===== config.mk =====
export PLATFORM = ihp-sg13g2
export DESIGN_NAME = inst_encoder
export DESIGN_NICKNAME = d
export VERILOG_FILES = /design/src/rtl/inst_encoder.sv
export SDC_FILE = /design/constraint.sdc
export NUM_CORES = 1
export LEC_CHECK = 0
export BUFFER_PORTS_ARGS = -buffer_cell sg13g2_buf_2
export CAP_MARGIN = 30
export CORE_ASPECT_RATIO = 1.1
export CORE_UTILIZATION = 44
export CTS_CLUSTER_DIAMETER = 200
export DETAILED_ROUTE_END_ITERATION = 6
export PLACE_DENSITY = 0.68
export SLEW_MARGIN = 10
export SYNTH_ARGS = -nofsm -noshare
export SYNTH_HDL_FRONTEND = slang
export SYNTH_SLANG_ARGS = --single-unit

===== constraint.sdc =====
create_clock -name clk -period 2.9 [get_ports clk]
set_input_delay 0 -clock clk [delete_from_list [all_inputs] [get_ports clk]]
set_output_delay 0 -clock clk [all_outputs]
set_load 0.01 [all_outputs]

===== src/rtl/inst_encoder.sv =====
// Two-stage RV32I instruction encoder with valid/ready handshake on both sides.
// Define INST_ENC_RANGE_CHECK_EN to enable immediate range/alignment checking.
module inst_encoder #(
    parameter int CNT_W = 16
) (
    input  logic                    clk,
    input  logic                    rst,
    input  logic                    in_valid,
    output logic                    in_ready,
    input  logic [2:0]              fmt,
    input  logic [6:0]              opcode,
    input  logic [4:0]              rd,
    input  logic [4:0]              rs1,
    input  logic [4:0]              rs2,
    input  logic [2:0]              funct3,
    input  logic [6:0]              funct7,
    input  logic signed [31:0]      imm,
    output logic                    out_valid,
    input  logic                    out_ready,
    output logic [31:0]             inst_code,
    output logic                    out_err,
    output logic [CNT_W-1:0]        err_cnt
);

    typedef enum logic [2:0] {
        FMT_R = 3'd0,
        FMT_I = 3'd1,
        FMT_S = 3'd2,
        FMT_B = 3'd3,
        FMT_U = 3'd4,
        FMT_J = 3'd5
    } fmt_e;

    function automatic logic fmt_illegal(input logic [2:0] f);
        return f > 3'd5;
    endfunction

`ifdef INST_ENC_RANGE_CHECK_EN
    function automatic logic range_err(input logic [2:0] f, input logic signed [31:0] v);
        logic e;
        e = 1'b0;
        case (f)
            FMT_I, FMT_S: e = (v < -32'sd2048) || (v > 32'sd2047);
            FMT_B:        e = (v < -32'sd4096) || (v > 32'sd4094) || v[0];
            FMT_U:        e = (v[11:0] != 12'd0);
            FMT_J:        e = (v < -32'sd1048576) || (v > 32'sd1048574) || v[0];
            default:      e = 1'b0;
        endcase
        return e;
    endfunction
`endif

    function automatic logic [31:0] pack(
        input logic [2:0]         f,
        input logic [6:0]         op,
        input logic [4:0]         rd_v,
        input logic [4:0]         rs1_v,
        input logic [4:0]         rs2_v,
        input logic [2:0]         f3,
        input logic [6:0]         f7,
        input logic signed [31:0] v
    );
        logic [31:0] w;
        w = 32'h0;
        case (f)
            FMT_R:   w = {f7, rs2_v, rs1_v, f3, rd_v, op};
            FMT_I:   w = {v[11:0], rs1_v, f3, rd_v, op};
            FMT_S:   w = {v[11:5], rs2_v, rs1_v, f3, v[4:0], op};
            FMT_B:   w = {v[12], v[10:5], rs2_v, rs1_v, f3, v[4:1], v[11], op};
            FMT_U:   w = {v[31:12], rd_v, op};
            FMT_J:   w = {v[20], v[10:1], v[11], v[19:12], rd_v, op};
            default: w = 32'h0;
        endcase
        return w;
    endfunction

    function automatic logic [CNT_W-1:0] sat_inc(input logic [CNT_W-1:0] c);
        return (&c) ? c : c + {{(CNT_W-1){1'b0}}, 1'b1};
    endfunction

    logic                    s1_valid_q, s1_valid_d;
    logic [2:0]              s1_fmt_q;
    logic [6:0]              s1_opcode_q;
    logic [4:0]              s1_rd_q, s1_rs1_q, s1_rs2_q;
    logic [2:0]              s1_funct3_q;
    logic [6:0]              s1_funct7_q;
    logic signed [31:0]      s1_imm_q;
    logic                    s1_err_q;

    logic                    s2_valid_q, s2_valid_d;
    logic [31:0]             inst_code_q, inst_code_d;
    logic                    out_err_q, out_err_d;
    logic [CNT_W-1:0]        err_cnt_q, err_cnt_d;

    logic                    s2_load;
    logic                    req_err;

    assign s2_load  = !s2_valid_q || out_ready;
    assign in_ready = !s1_valid_q || s2_load;

`ifdef INST_ENC_RANGE_CHECK_EN
    assign req_err = fmt_illegal(fmt) || range_err(fmt, imm);
`else
    assign req_err = fmt_illegal(fmt);
`endif

    always_comb begin
        s1_valid_d  = s1_valid_q;
        s2_valid_d  = s2_valid_q;
        inst_code_d = inst_code_q;
        out_err_d   = out_err_q;
        err_cnt_d   = err_cnt_q;
        if (in_ready)
            s1_valid_d = in_valid;
        if (s2_load)
            s2_valid_d = s1_valid_q;
        // Data only moves with a real item so the output word stays at its reset value until then.
        if (s2_load && s1_valid_q) begin
            inst_code_d = pack(s1_fmt_q, s1_opcode_q, s1_rd_q, s1_rs1_q, s1_rs2_q,
                               s1_funct3_q, s1_funct7_q, s1_imm_q);
            out_err_d   = s1_err_q;
        end
        if (s2_valid_q && out_ready && out_err_q)
            err_cnt_d = sat_inc(err_cnt_q);
    end

    // Stage 1: capture request fields and the error verdict
    always_ff @(posedge clk) begin
        if (in_ready && in_valid) begin
            s1_fmt_q    <= fmt;
            s1_opcode_q <= opcode;
            s1_rd_q     <= rd;
            s1_rs1_q    <= rs1;
            s1_rs2_q    <= rs2;
            s1_funct3_q <= funct3;
            s1_funct7_q <= funct7;
            s1_imm_q    <= imm;
            s1_err_q    <= req_err;
        end
    end

    // Stage 2: packed word, error flag and the hand-off counter
    always_ff @(posedge clk) begin
        if (rst) begin
            s1_valid_q  <= 1'b0;
            s2_valid_q  <= 1'b0;
            inst_code_q <= 32'h0;
            out_err_q   <= 1'b0;
            err_cnt_q   <= '0;
        end else begin
            s1_valid_q  <= s1_valid_d;
            s2_valid_q  <= s2_valid_d;
            inst_code_q <= inst_code_d;
            out_err_q   <= out_err_d;
            err_cnt_q   <= err_cnt_d;
        end
    end

    assign out_valid = s2_valid_q;
    assign inst_code = inst_code_q;
    assign out_err   = out_err_q;
    assign err_cnt   = err_cnt_q;

endmodule


# ---- Yosys cells after proc, flatten, opt, wreduce, memory -nomap -nowiden
# Cells that the tools add are included.
# Widths: inputs -> output; s select.
dict set report word_totals {
  wordCells 34
  inputBits 71
  ff_bits 119
  out_inout_bits 51
}
dict set report classes {
  n_addsub 1
  reduce_logical 11
  order_cmp 1
  n_bitwise 1
  eq_ne 5
  n_mux 1
}
# op n
set ops {}
lappend ops {{$pmux 32 s6} 1}
lappend ops {{$add 16x1->16 const B} 1}
lappend ops {{$reduce_and 16->1} 1}
lappend ops {{$eq 3x2->1 const B} 2}
lappend ops {{$eq 3x3->1 const B} 2}
lappend ops {{$logic_and 1x1->1} 4}
lappend ops {{$eq 3x1->1 const B} 1}
lappend ops {{$gt 3x3->1 const B} 1}
lappend ops {{$logic_not 3->1} 1}
lappend ops {{$logic_not 1->1} 2}
lappend ops {{$logic_or 1x1->1} 2}
lappend ops {{$reduce_and 2->1} 1}
lappend ops {{$not 1->1} 1}

# ---- Logic depth before layout (Yosys ltp)
# Gate-level depths: netlist of the first run.
dict set report logic_depth {
  ltp_word 4
  ltp_mapped 7
  mapped_depth_nobuf 4
}

# ---- Least setup slack after synthesis of the first run
# OpenSTA, ideal clock, no wires.
dict set report synth_timing {
  path_type {flip-flop to flip-flop}
  from {reg s2_valid_q, in the netlist out_valid}
  to {reg s1_imm_q[20]}
  n_path_buf 3
  setup_time_ns 0.122
  synth_period_minus_slack_ns 1.094
  path_slack_ns 1.806
  stages_incl_launch_ff 7
  t_required_ns 2.778
  arrival_ns 0.972
  cell_sequence {dfrbpq_1 -> nand3b_1 -> nand2_1 -> buf_2 -> buf_4 -> buf_4 -> mux2_1}
}
dict set report synth_via {
  elab_chain_cells 4
}
# item line
set synth_rtl {}
lappend synth_rtl {{start, declared} 90} ;# logic s2_valid_q, s2_valid_d;
lappend synth_rtl {{start signal, assigned} 152} ;# s2_valid_q <= s2_valid_d;
lappend synth_rtl {{$logic_not 1->1} 98} ;# assign s2_load = !s2_valid_q || out_ready;
lappend synth_rtl {{$logic_or 1x1->1} 98}
lappend synth_rtl {{$logic_or 1x1->1} 99} ;# assign in_ready = !s1_valid_q || s2_load;
lappend synth_rtl {{net in_ready} 9} ;# output logic in_ready,
lappend synth_rtl {{$logic_and 1x1->1} 129} ;# if (in_ready && in_valid) begin
lappend synth_rtl {{end signal, assigned} 137} ;# s1_imm_q <= imm;
lappend synth_rtl {{end, declared} 87} ;# logic signed [31:0] s1_imm_q;
# The timed path passes the listed nets, and every way through them passes these cells.
# A chain may end at the register's enable or synchronous reset.

# ---- Worst setup path in the final report of the first run
dict set report layout_timing {
  from {reg s2_valid_q, in the netlist out_valid}
  to {reg s1_funct7_q[1]}
}
dict set report layout_via {
  elab_chain_cells 4
}
# item line
set layout_rtl {}
lappend layout_rtl {{$logic_not 1->1} 98}
lappend layout_rtl {{$logic_or 1x1->1} 98}
lappend layout_rtl {{$logic_or 1x1->1} 99}
lappend layout_rtl {{$logic_and 1x1->1} 129}
lappend layout_rtl {{end signal, assigned} 136} ;# s1_funct7_q <= funct7;
lappend layout_rtl {{end, declared} 86} ;# logic [6:0] s1_funct7_q;
# No other way between the ends.

==> implementation parameters, run 1 <==
Parameter                              Value

STA
  Final setup viols    0
  Final hold violation count    0
  Slew of the pin with the lowest slew margin    about 360 ps
  Final hold slack    between 150 and 200 ps
  Time the final worst path needs with I/O delays and setup    roughly 1400 ps
  Max-fanout violation count    1
  Slew Limit Headroom    a little under nine tenths
  Max Clock Freq    between 0.7 and 0.8 GHz
  Final count of pins violating max slew    0
  Total Neg Setup Slack    0 ps
  Portion of the clock cycle consumed by the worst path in the final layout    48.71%
  RSZ-0062 raised after global routing    no
  Clock skew    about 14 ps

Worst hold path
  Type of the tightest min-delay check    in -> reg
  Instance count along the most critical hold path    3

Logic synthesis
  Top cells by area, synth    dfrbpq_1, mux2_1, a21oi_1, a221oi_1, nor3_1
  Post-synthesis cell area    a little under 10000 um2
  Count of unique library cells instantiated by Yosys    30
  Area share of the largest cell type after synthesis    59.91%
  #FFs+latches synth    119
  Cells after synthesis    452
  Sequential area share after synthesis    between 50% and 60%
  Primary FF master, synth    dfrbpq_1
  Cell accounting for the most synthesized area    dfrbpq_1
  Number of warnings printed during yosys synthesis    1
  Average footprint of a synthesized cell    21.53 um2

Clock tree
  Clock Pin Slew Worst Setup and Hold Paths    roughly 20 ps
  Source-to-sink clock delay at the later pin of the worst-skew pair    between 300 and 400 ps
  Level count of the clock H-tree    5
  Hold_buf cts    72
  CTS buffer count    between 40 and 50
  # Post-CTS Setup Buffers    0
  Buffer levels on the longest clock path    3
  TritonCTS clock tree    built
  Sinks on Clock Net    between 100 and 150
  Clock tree root driver cell    buf_8
  Post-CTS resize count    0

Detailed routing
  Uppermost layer routed    Metal5
  Final routed DRC violation total    0
  Starting DRC count in detailed routing    about 150
  Total via count after detailed routing    about 4400
  Routed wirelength normalized by instance count    24.50 um
  WL Metal2    ~12000 um
  Antenna-violating nets left    0
  Ratio of routed vias to standard cells    roughly 5.3
  DR pass1 iterations    4
  Final routed wirelength across all metal layers    just over 20000 um
  Metal4 wire length    ~210 um
  Metal3 wire length    ~8200 um

Place
  HPWL after detailed placement    between 15000 and 20000 um
  Final RePlAce weighted congestion    roughly 0.53
  I/O Buffers    121

Setup path
  Worst setup slack for register-to-register paths    1490 ps
  Kind of capture point of the worst setup path    flip-flop
  Nature of the critical path startpoint    flip-flop
  R2R depth    5
  Capturing instance or port of the critical path    s1_funct7_q[1]
  Required time of the critical path    ~3100 ps
  Top fanout value on the critical path    8
  Origin of the critical flop-to-flop path    out_valid
  Capturing point of the worst reg2reg path    s1_funct7_q[1]
  Crit Path Class    reg -> reg
  Data arrival time at the worst-slack endpoint    between 1500 and 2000 ps
  Worst Setup SP    out_valid

Global routing
  Maximum number of pins on one net before global-route repair    17
  Remaining Overflow, GRT    0
  Antenna violations before repair    0
  Total global routing track utilization    between 8 and 9%
  Vias in the first global route    4670
  Wire length of the first global-routing pass    about 31000 um

Layout
  Commonest non-fill, non-tap cells in the layout    buf_2, dfrbpq_1, tiehi
  Sequential cell area    5830 um2
  Commonest non-fill, non-tap cell in the layout    buf_2
  Total of fill cells in the finished design    978
  Fraction of layout instances using a drive strength above 1    21.39%
  Area of the multi-input gates    approximately 3500 um2
  Antenna diodes    0
  Post-route core utilization    about two thirds
  # nets final    about 890
  Area Overhead vs Synth    47.66%

Pwr
  Peak ir drop on the vdd network    between 0.007 and 0.008 V
  Power per cell area    about 350 nW/um2
  Total design power    between 0.005 and 0.006 W
  Static Leakage    approximately 560 nW

Run
  Total of max-cap violations    0

Floorplanning
  Cell Rows    40
  Width of the chip    176.8 um
  Count of pins on the block boundary    ~120
  Die Span Y    between 150 and 200 um
  Die area    about 34000 um2
  Area of the placeable core    between 20000 and 25000 um2
  TAP cells    0
  Initial Utilization    45.60%

Status
  Outcome    complete, but fails checks
  Violations in the final reports    fanout limit
-- synthesized netlist by cell type, types with 6 or more instances --
master    count
nor3_1       20
buf_1        17
o21ai_1      20
nand3b_1      7
a21oi_1      39
dfrbpq_1    119
mux2_1       85
a22oi_1       7
nor2_1       22
a221oi_1     19
buf_2        12
and4_1        6
inv_1         9
nand2_1      21
nand2b_1      7
nand3_1      14
-- power by group --
part	switching, W	internal, W
combinational	0.000156	0.000214
sequential	0.0000563	0.00236
clock	0.000625	0.00164
-- metal layers --
layer / vias up / global-route usage, %
Metal5: - / 0
Metal4: 2 / 0.09323
Metal3: 51 / 12.05
Metal2: 1952 / 21.70
Metal1: 2356 / -
-- final cells by class --
cell class,instances,area share [%]
multi-input combinational,289,24.62
timing repair buffer,228,17.59
inverter,10,0.3915
clock inverter,9,0.3410
tie,119,6.011
sequential,119,40.57
clock buffer,49,10.47
-- cell families (layout without fill, tap and decap cells) --
family	after synthesis	after routing	share of synthesized area, %
other	1	119	0.07459
AND/OR/NAND/NOR	119	119	11.39
buffers and inverters	43	296	3.655
AO/OA/AOI/OAI	85	85	9.116
multiplexers	85	85	15.85
flip-flops	119	119	59.91
-- flip-flops by register name (all words and copies together), names as in the netlist --
register	cells
inst_code	32
s1_imm_q	32
err_cnt	16
s1_funct7_q	7
s1_opcode_q	7
s1_rd_q	5
s1_rs1_q	5
s1_rs2_q	5
s1_fmt_q	3
s1_funct3_q	3
out_err	1
out_valid	1
s1_err_q	1
s1_valid_q	1
-- critical path, cell delays in order, from the launching register on --
cell      delay (ps)
dfrbpq_1         220
nand3b_1         150
nand2_1          210
buf_1            250
buf_1            260
mux2_1           220
-- worst min path at each step --
stage / start / end / slack, ps
after floorplan: out_ready / in_ready / 90
after global placement: rst / err_cnt[10] / 180
after detailed placement: rst / err_cnt[10] / 190
after CTS: rs1[1] / s1_rs1_q[1] / 160
after global routing: imm[7] / s1_imm_q[7] / 150
final: imm[10] / s1_imm_q[10] / 190
-- metrics by stage --
stage / instances / worst slack (ps) / instance area, um2
finish: 823 / 1487 / 14370
global placement: 693 / 1544 / 11640
detailed placement: 693 / 1483 / 11640
floorplan: 570 / 1806 / 10590
CTS: 823 / 1460 / 14370
global route: 823 / 1426 / 14370
Note: power is estimated with default switching activity, not from simulation.
==> run 2: changes to the inputs <==
==> constraint.sdc (replaced) <==
create_clock -name clk -period 1.3 [get_ports clk]
set_input_delay 0 -clock clk [delete_from_list [all_inputs] [get_ports clk]]
set_output_delay 0 -clock clk [all_outputs]
set_load 0.01 [all_outputs]
==> run 2 against run 1 <==
Compared with the run above: the flow still finishes with violations (fanout limit); via count rose by 0.69%; routed wire length rose by 3.3%; clock power rose by 130%; critical endpoint is now err_cnt[9]; die area did not move; combinational power rose by 130%; sequential power rose by 120%; largest cell class unchanged; clock-buffer cell count did not move; setup slack got worse by 1400 ps.
==> implementation parameters, run 2 (synthesized netlist as in run 1, its figures left out) <==
Parameter                              Value

Status
  Outcome    complete, but fails checks
  Violations in the final reports    fanout limit

Setup path
  R2R depth    4
  Top fanout value on the critical path    5
  Required time of the critical path    1550 ps
  Kind of capture point of the worst setup path    flip-flop
  Nature of the critical path startpoint    flip-flop
  Crit Path Class    reg -> reg
  Data arrival time at the worst-slack endpoint    between 1000 and 1500 ps

Place
  HPWL after detailed placement    about 15000 um
  I/O Buffers    ~120
  Final RePlAce weighted congestion    0.5221
  Placed cell area    ~12000 um2

Worst hold path
  Type of the tightest min-delay check    in -> reg
  Instance count along the most critical hold path    3

Clock tree
  Buffer levels on the longest clock path    3
  Clock Pin Slew Worst Setup and Hold Paths    20 ps
  CTS buffer count    a little under 50
  TritonCTS clock tree    built
  Clock tree root driver cell    buf_8
  Sinks on Clock Net    119
  Level count of the clock H-tree    5
  Source-to-sink clock delay at the later pin of the worst-skew pair    around 370 ps

Detailed routing
  Total via count after detailed routing    between 4000 and 5000
  Final routed wirelength across all metal layers    20830 um
  Final routed DRC violation total    0
  Starting DRC count in detailed routing    220
  DR pass1 iterations    6
  Routed wirelength normalized by instance count    between 20 and 25 um
  Ratio of routed vias to standard cells    approximately 5.2
  Antenna-violating nets left    0

Pwr
  Power Internal    0.009407 W
  Static Leakage    roughly 550 nW
  Clock network fraction of total power    45.0%
  Power per cell area    around 780 nW/um2
  Sequential fraction of design power    between 40 and 50%
  Switching Power    between 0.0015 and 0.002 W
  Combinational share of power    between 7 and 8%
  Net switching share of the total power    between 10% and 20%
  Peak ir drop on the vdd network    0.01485 V

Layout
  # nets final    approximately 900
  Total of fill cells in the finished design    968
  Commonest non-fill, non-tap cell in the layout    buf_2
  Commonest non-fill, non-tap cells in the layout    buf_2, dfrbpq_1, tiehi
  Area Overhead vs Synth    49.06%
  Area of all placed cells without fillers    about 15000 um2
  Antenna diodes    0
  Fraction of layout instances using a drive strength above 1    between 20% and 30%

STA
  Max Clock Freq    approximately 0.85 GHz
  Final setup viols    0
  Final count of pins violating max slew    0
  Final hold slack    ~180 ps
  Slew of the pin with the lowest slew margin    272.7 ps
  Total Neg Setup Slack    0 ps
  Time the final worst path needs with I/O delays and setup    between 1000 and 1500 ps
  Slew Limit Headroom    between 80% and 90%
  Final hold violation count    0
  RSZ-0062 raised after global routing    no
  Portion of the clock cycle consumed by the worst path in the final layout    90.72%
  Clock skew    approximately 11 ps
  Max-fanout violation count    1

Global routing
  Total global routing track utilization    approximately 8.4%
  Remaining Overflow, GRT    0
  Wire length of the first global-routing pass    31960 um
  Antenna violations before repair    0
  Maximum number of pins on one net before global-route repair    17
  Vias in the first global route    around 4700

Floorplanning
  Initial Utilization    a little under half
  Cell Rows    40
  TAP cells    0
  Die area    around 34000 um2
  Width of the chip    around 180 um
  Area of the placeable core    21340 um2
  Count of pins on the block boundary    between 100 and 150
  Die Span Y    191.0 um

Run
  Total of max-cap violations    0
-- run 2: repair_timing --
action / in CTS / in global routing
hold buffers: 72 / 0
hold endpoints to repair: 78 / 0
gates resized for setup: 0 / 0
setup buffers: 0 / 3
setup endpoints to repair: 0 / 4
-- run 2: power groups by stage --
| stage | combinational, W | clock [W] | sequential, W |
|---|---|---|---|
| floorplan | 0.000462 | 0 | 0.00538 |
| global placement | 0.000684 | 0 | 0.00541 |
| detailed placement | 0.000698 | 0 | 0.00542 |
| CTS | 0.000835 | 0.00515 | 0.00539 |
| global route | 0.000920 | 0.00534 | 0.00541 |
| finish | 0.000840 | 0.00510 | 0.00538 |
-- run 2: final timing paths --
kind,start,slack [ps],to
hold reg to reg,s1_err_q,290,s1_err_q
setup reg to reg,err_cnt[3],120,err_cnt[9]
setup / recovery,err_cnt[3],120,err_cnt[9]
hold / removal,funct7[0],180,s1_funct7_q[0]
-- run 2: critical path, cell delays in order, from the launching register on --
cell      delay, ps
dfrbpq_1        210
and4_1          240
nand4_1         270
nor2_1          160
mux2_1          190
-- run 2: stage by stage --
stage               worst slack [ps]  std cells  total power (W)  utilization (%)
floorplan                      206.3        570         0.005842                -
global placement               140.7        704         0.006097            55.00
detailed placement             86.82        704         0.006119            55.00
CTS                            75.76        834          0.01137            67.79
global route                   41.49        837          0.01168            67.98
finish                         120.7        837          0.01132            67.98
-- run 2: routing by layer --
layer | routed length [um] | GRT usage (%)
Metal5 | 0 | 0
Metal4 | 262 | 0.1066
Metal3 | 8419 | 12.36
Metal2 | 12150 | 22.26
-- run 2: area by class of cell --
class / instances / area (um2) / area share (%)
clock buffers: 49 / 1504 / 10.37
clock inverters: 9 / 48.99 / 0.3378
inverters: 10 / 56.25 / 0.3878
multi-input cells: 289 / 3538 / 24.39
flip-flops and latches: 119 / 5830 / 40.19
tie cells: 119 / 863.7 / 5.954
repair buffers: 242 / 2664 / 18.36
==> run 3: changes to the inputs <==
--- a/config.mk
+++ b/config.mk
@@ -8,10 +8,10 @@
 export BUFFER_PORTS_ARGS = -buffer_cell sg13g2_buf_2
 export CAP_MARGIN = 30
 export CORE_ASPECT_RATIO = 1.1
-export CORE_UTILIZATION = 44
+export CORE_UTILIZATION = 40
 export CTS_CLUSTER_DIAMETER = 200
 export DETAILED_ROUTE_END_ITERATION = 6
-export PLACE_DENSITY = 0.68
+export SETUP_SLACK_MARGIN = 0.2
 export SLEW_MARGIN = 10
 export SYNTH_ARGS = -nofsm -noshare
 export SYNTH_HDL_FRONTEND = slang
==> run 3 against run 2 <==
Compared with the run above: the run still ends with fanout limit unresolved; die area up 8.1%; critical path depth up 2; clock-buffer cell count unchanged; global-route usage down 0.86 points; highest routed layer unchanged; core utilization down 5.5 points; cell area up 1.5%; hold slack worse by 9.0 ps; clock skew down 5.5 ps.
==> implementation parameters, run 3 (synthesized netlist as in run 1, its figures left out) <==
Parameter                              Value

Floorplanning
  Die Span Y    198.6 um
  Count of pins on the block boundary    approximately 120
  Area of the placeable core    approximately 24000 um2
  Width of the chip    between 150 and 200 um
  TAP cells    0
  Cell Rows    42
  Die area    36480 um2
  Initial Utilization    between 40% and 50%

Layout
  Sequential cell area    a little under 6000 um2
  Area Overhead vs Synth    51.22%
  Antenna diodes    0
  Area of the multi-input gates    about 3600 um2
  Commonest non-fill, non-tap cells in the layout    buf_2, tiehi, dfrbpq_1
  Commonest non-fill, non-tap cell in the layout    buf_2
  Total of fill cells in the finished design    1139
  Fraction of layout instances using a drive strength above 1    around a quarter
  # nets final    about 900

Global routing
  Remaining Overflow, GRT    0
  Total global routing track utilization    approximately 7.6%
  Vias in the first global route    4747
  Antenna violations before repair    0
  Wire length of the first global-routing pass    between 30000 and 40000 um
  Maximum number of pins on one net before global-route repair    17

Clock tree
  Clock tree root driver cell    buf_8
  Buffer levels on the longest clock path    3
  Sinks on Clock Net    around 120
  Level count of the clock H-tree    5
  Clock Pin Slew Worst Setup and Hold Paths    ~20 ps
  CTS buffer count    49
  Source-to-sink clock delay at the later pin of the worst-skew pair    ~360 ps
  TritonCTS clock tree    built

Detailed routing
  Routed wirelength normalized by instance count    23.96 um
  Final routed wirelength across all metal layers    around 20000 um
  Antenna-violating nets left    0
  DR pass1 iterations    4
  Final routed DRC violation total    0
  Ratio of routed vias to standard cells    5.229
  Total via count after detailed routing    roughly 4500
  Starting DRC count in detailed routing    ~260

Pwr
  Total design power    approximately 0.011 W
  Peak ir drop on the vdd network    0.03578 V
  Power per cell area    a little under 800 nW/um2
  Static Leakage    about 680 nW

Run
  Total of max-cap violations    0

Setup path
  Nature of the critical path startpoint    flip-flop
  Top fanout value on the critical path    4
  Kind of capture point of the worst setup path    flip-flop
  Crit Path Class    reg -> reg
  Required time of the critical path    1530 ps
  Data arrival time at the worst-slack endpoint    1300 ps

STA
  Slew of the pin with the lowest slew margin    roughly 220 ps
  Max-fanout violation count    1
  Total Neg Setup Slack    0 ps
  Final hold violation count    0
  Clock skew    ~5.7 ps
  Final setup viols    0
  Time the final worst path needs with I/O delays and setup    around 1100 ps
  Final count of pins violating max slew    0
  Portion of the clock cycle consumed by the worst path in the final layout    about four fifths
  Slew Limit Headroom    about nine tenths
  Max Clock Freq    approximately 0.94 GHz
  RSZ-0062 raised after global routing    yes

Status
  Violations in the final reports    fanout limit
  Outcome    complete, but fails checks

Place
  Final RePlAce weighted congestion    between 0.5 and 0.6
  I/O Buffers    approximately 120
  HPWL after detailed placement    roughly 15000 um

Worst hold path
  Type of the tightest min-delay check    in -> reg
==> run 3: changes by cell type in the layout (fill, tap and decap cells not counted), moves of 2 or more <==
cell | before | now
dfrbpq_1 | 119 | 113
and2_1 | 5 | 3
buf_4 | 0 | 7
dfrbpq_2 | 0 | 6
buf_2 | 131 | 135
buf_8 | 34 | 36
and2_2 | 0 | 2
buf_1 | 38 | 40
==> run 3: worst paths after layout <==
kind	slack, ps	endpoint	start	depth (start not counted)
worst max-delay path	240	err_cnt[12]	err_cnt[6]	6
worst min-delay path	170	inst_code[0]	rst	3
worst max register to register	240	err_cnt[12]	err_cnt[6]	6
worst min register to register	290	s1_err_q	s1_err_q	2
==> run 3: layout make-up <==
cell class	instances	area share [%]
clock buffer	49	10.22
clock inverter	9	0.3329
inverter	10	0.3946
multi-input combinational	289	24.14
sequential	119	39.69
tie	119	5.869
timing repair buffer	256	19.35
==> run 3: critical path: stages (launching register included) <==
cell and delay, ps:
dfrbpq_2 200, nand4_1 160, buf_2 130, nor3_2 140, buf_1 120, and4_1 160, nor3_1 40
==> run 3: power by group <==
group	switching (W)	internal (W)
sequential	0.000127	0.00526
combinational	0.000347	0.000504
clock	0.00142	0.00366
==> run 3: metrics by stage <==
step           worst slack, ps  util [%]  area [um2]  hold slack (ps)  std cells
3_5_place_dp             139.0     50.15       11810            174.0        708
4_1_cts                  198.0     62.04       14610            152.2        845
2_1_floorplan            206.3         -       10590            90.64        570
5_1_grt                  171.1     62.49       14710            176.7        851
6_report                 235.3     62.49       14710            173.6        851
3_3_place_gp             179.5     50.15       11810            173.2        708
==> run 3: timing repair <==
| action | CTS | global route |
|---|---|---|
| hold buffers | 71 | 0 |
| endpoints found under the hold margin | 77 | 0 |
| pin swaps | 6 | 10 |
| resized for setup | 7 | 22 |
| setup buffers | 8 | 6 |
| endpoints found under the setup margin | 55 | 75 |
==> run 3: per-layer routing <==
| layer | vias to the layer above | track usage (%) | wire (um) |
|---|---|---|---|
| Metal1 | 2414 | - | - |
| Metal2 | 1967 | 18.84 | 11190 |
| Metal3 | 69 | 12.07 | 8878 |
| Metal4 | 0 | 0 | 326 |
| Metal5 | - | 0 | 0 |
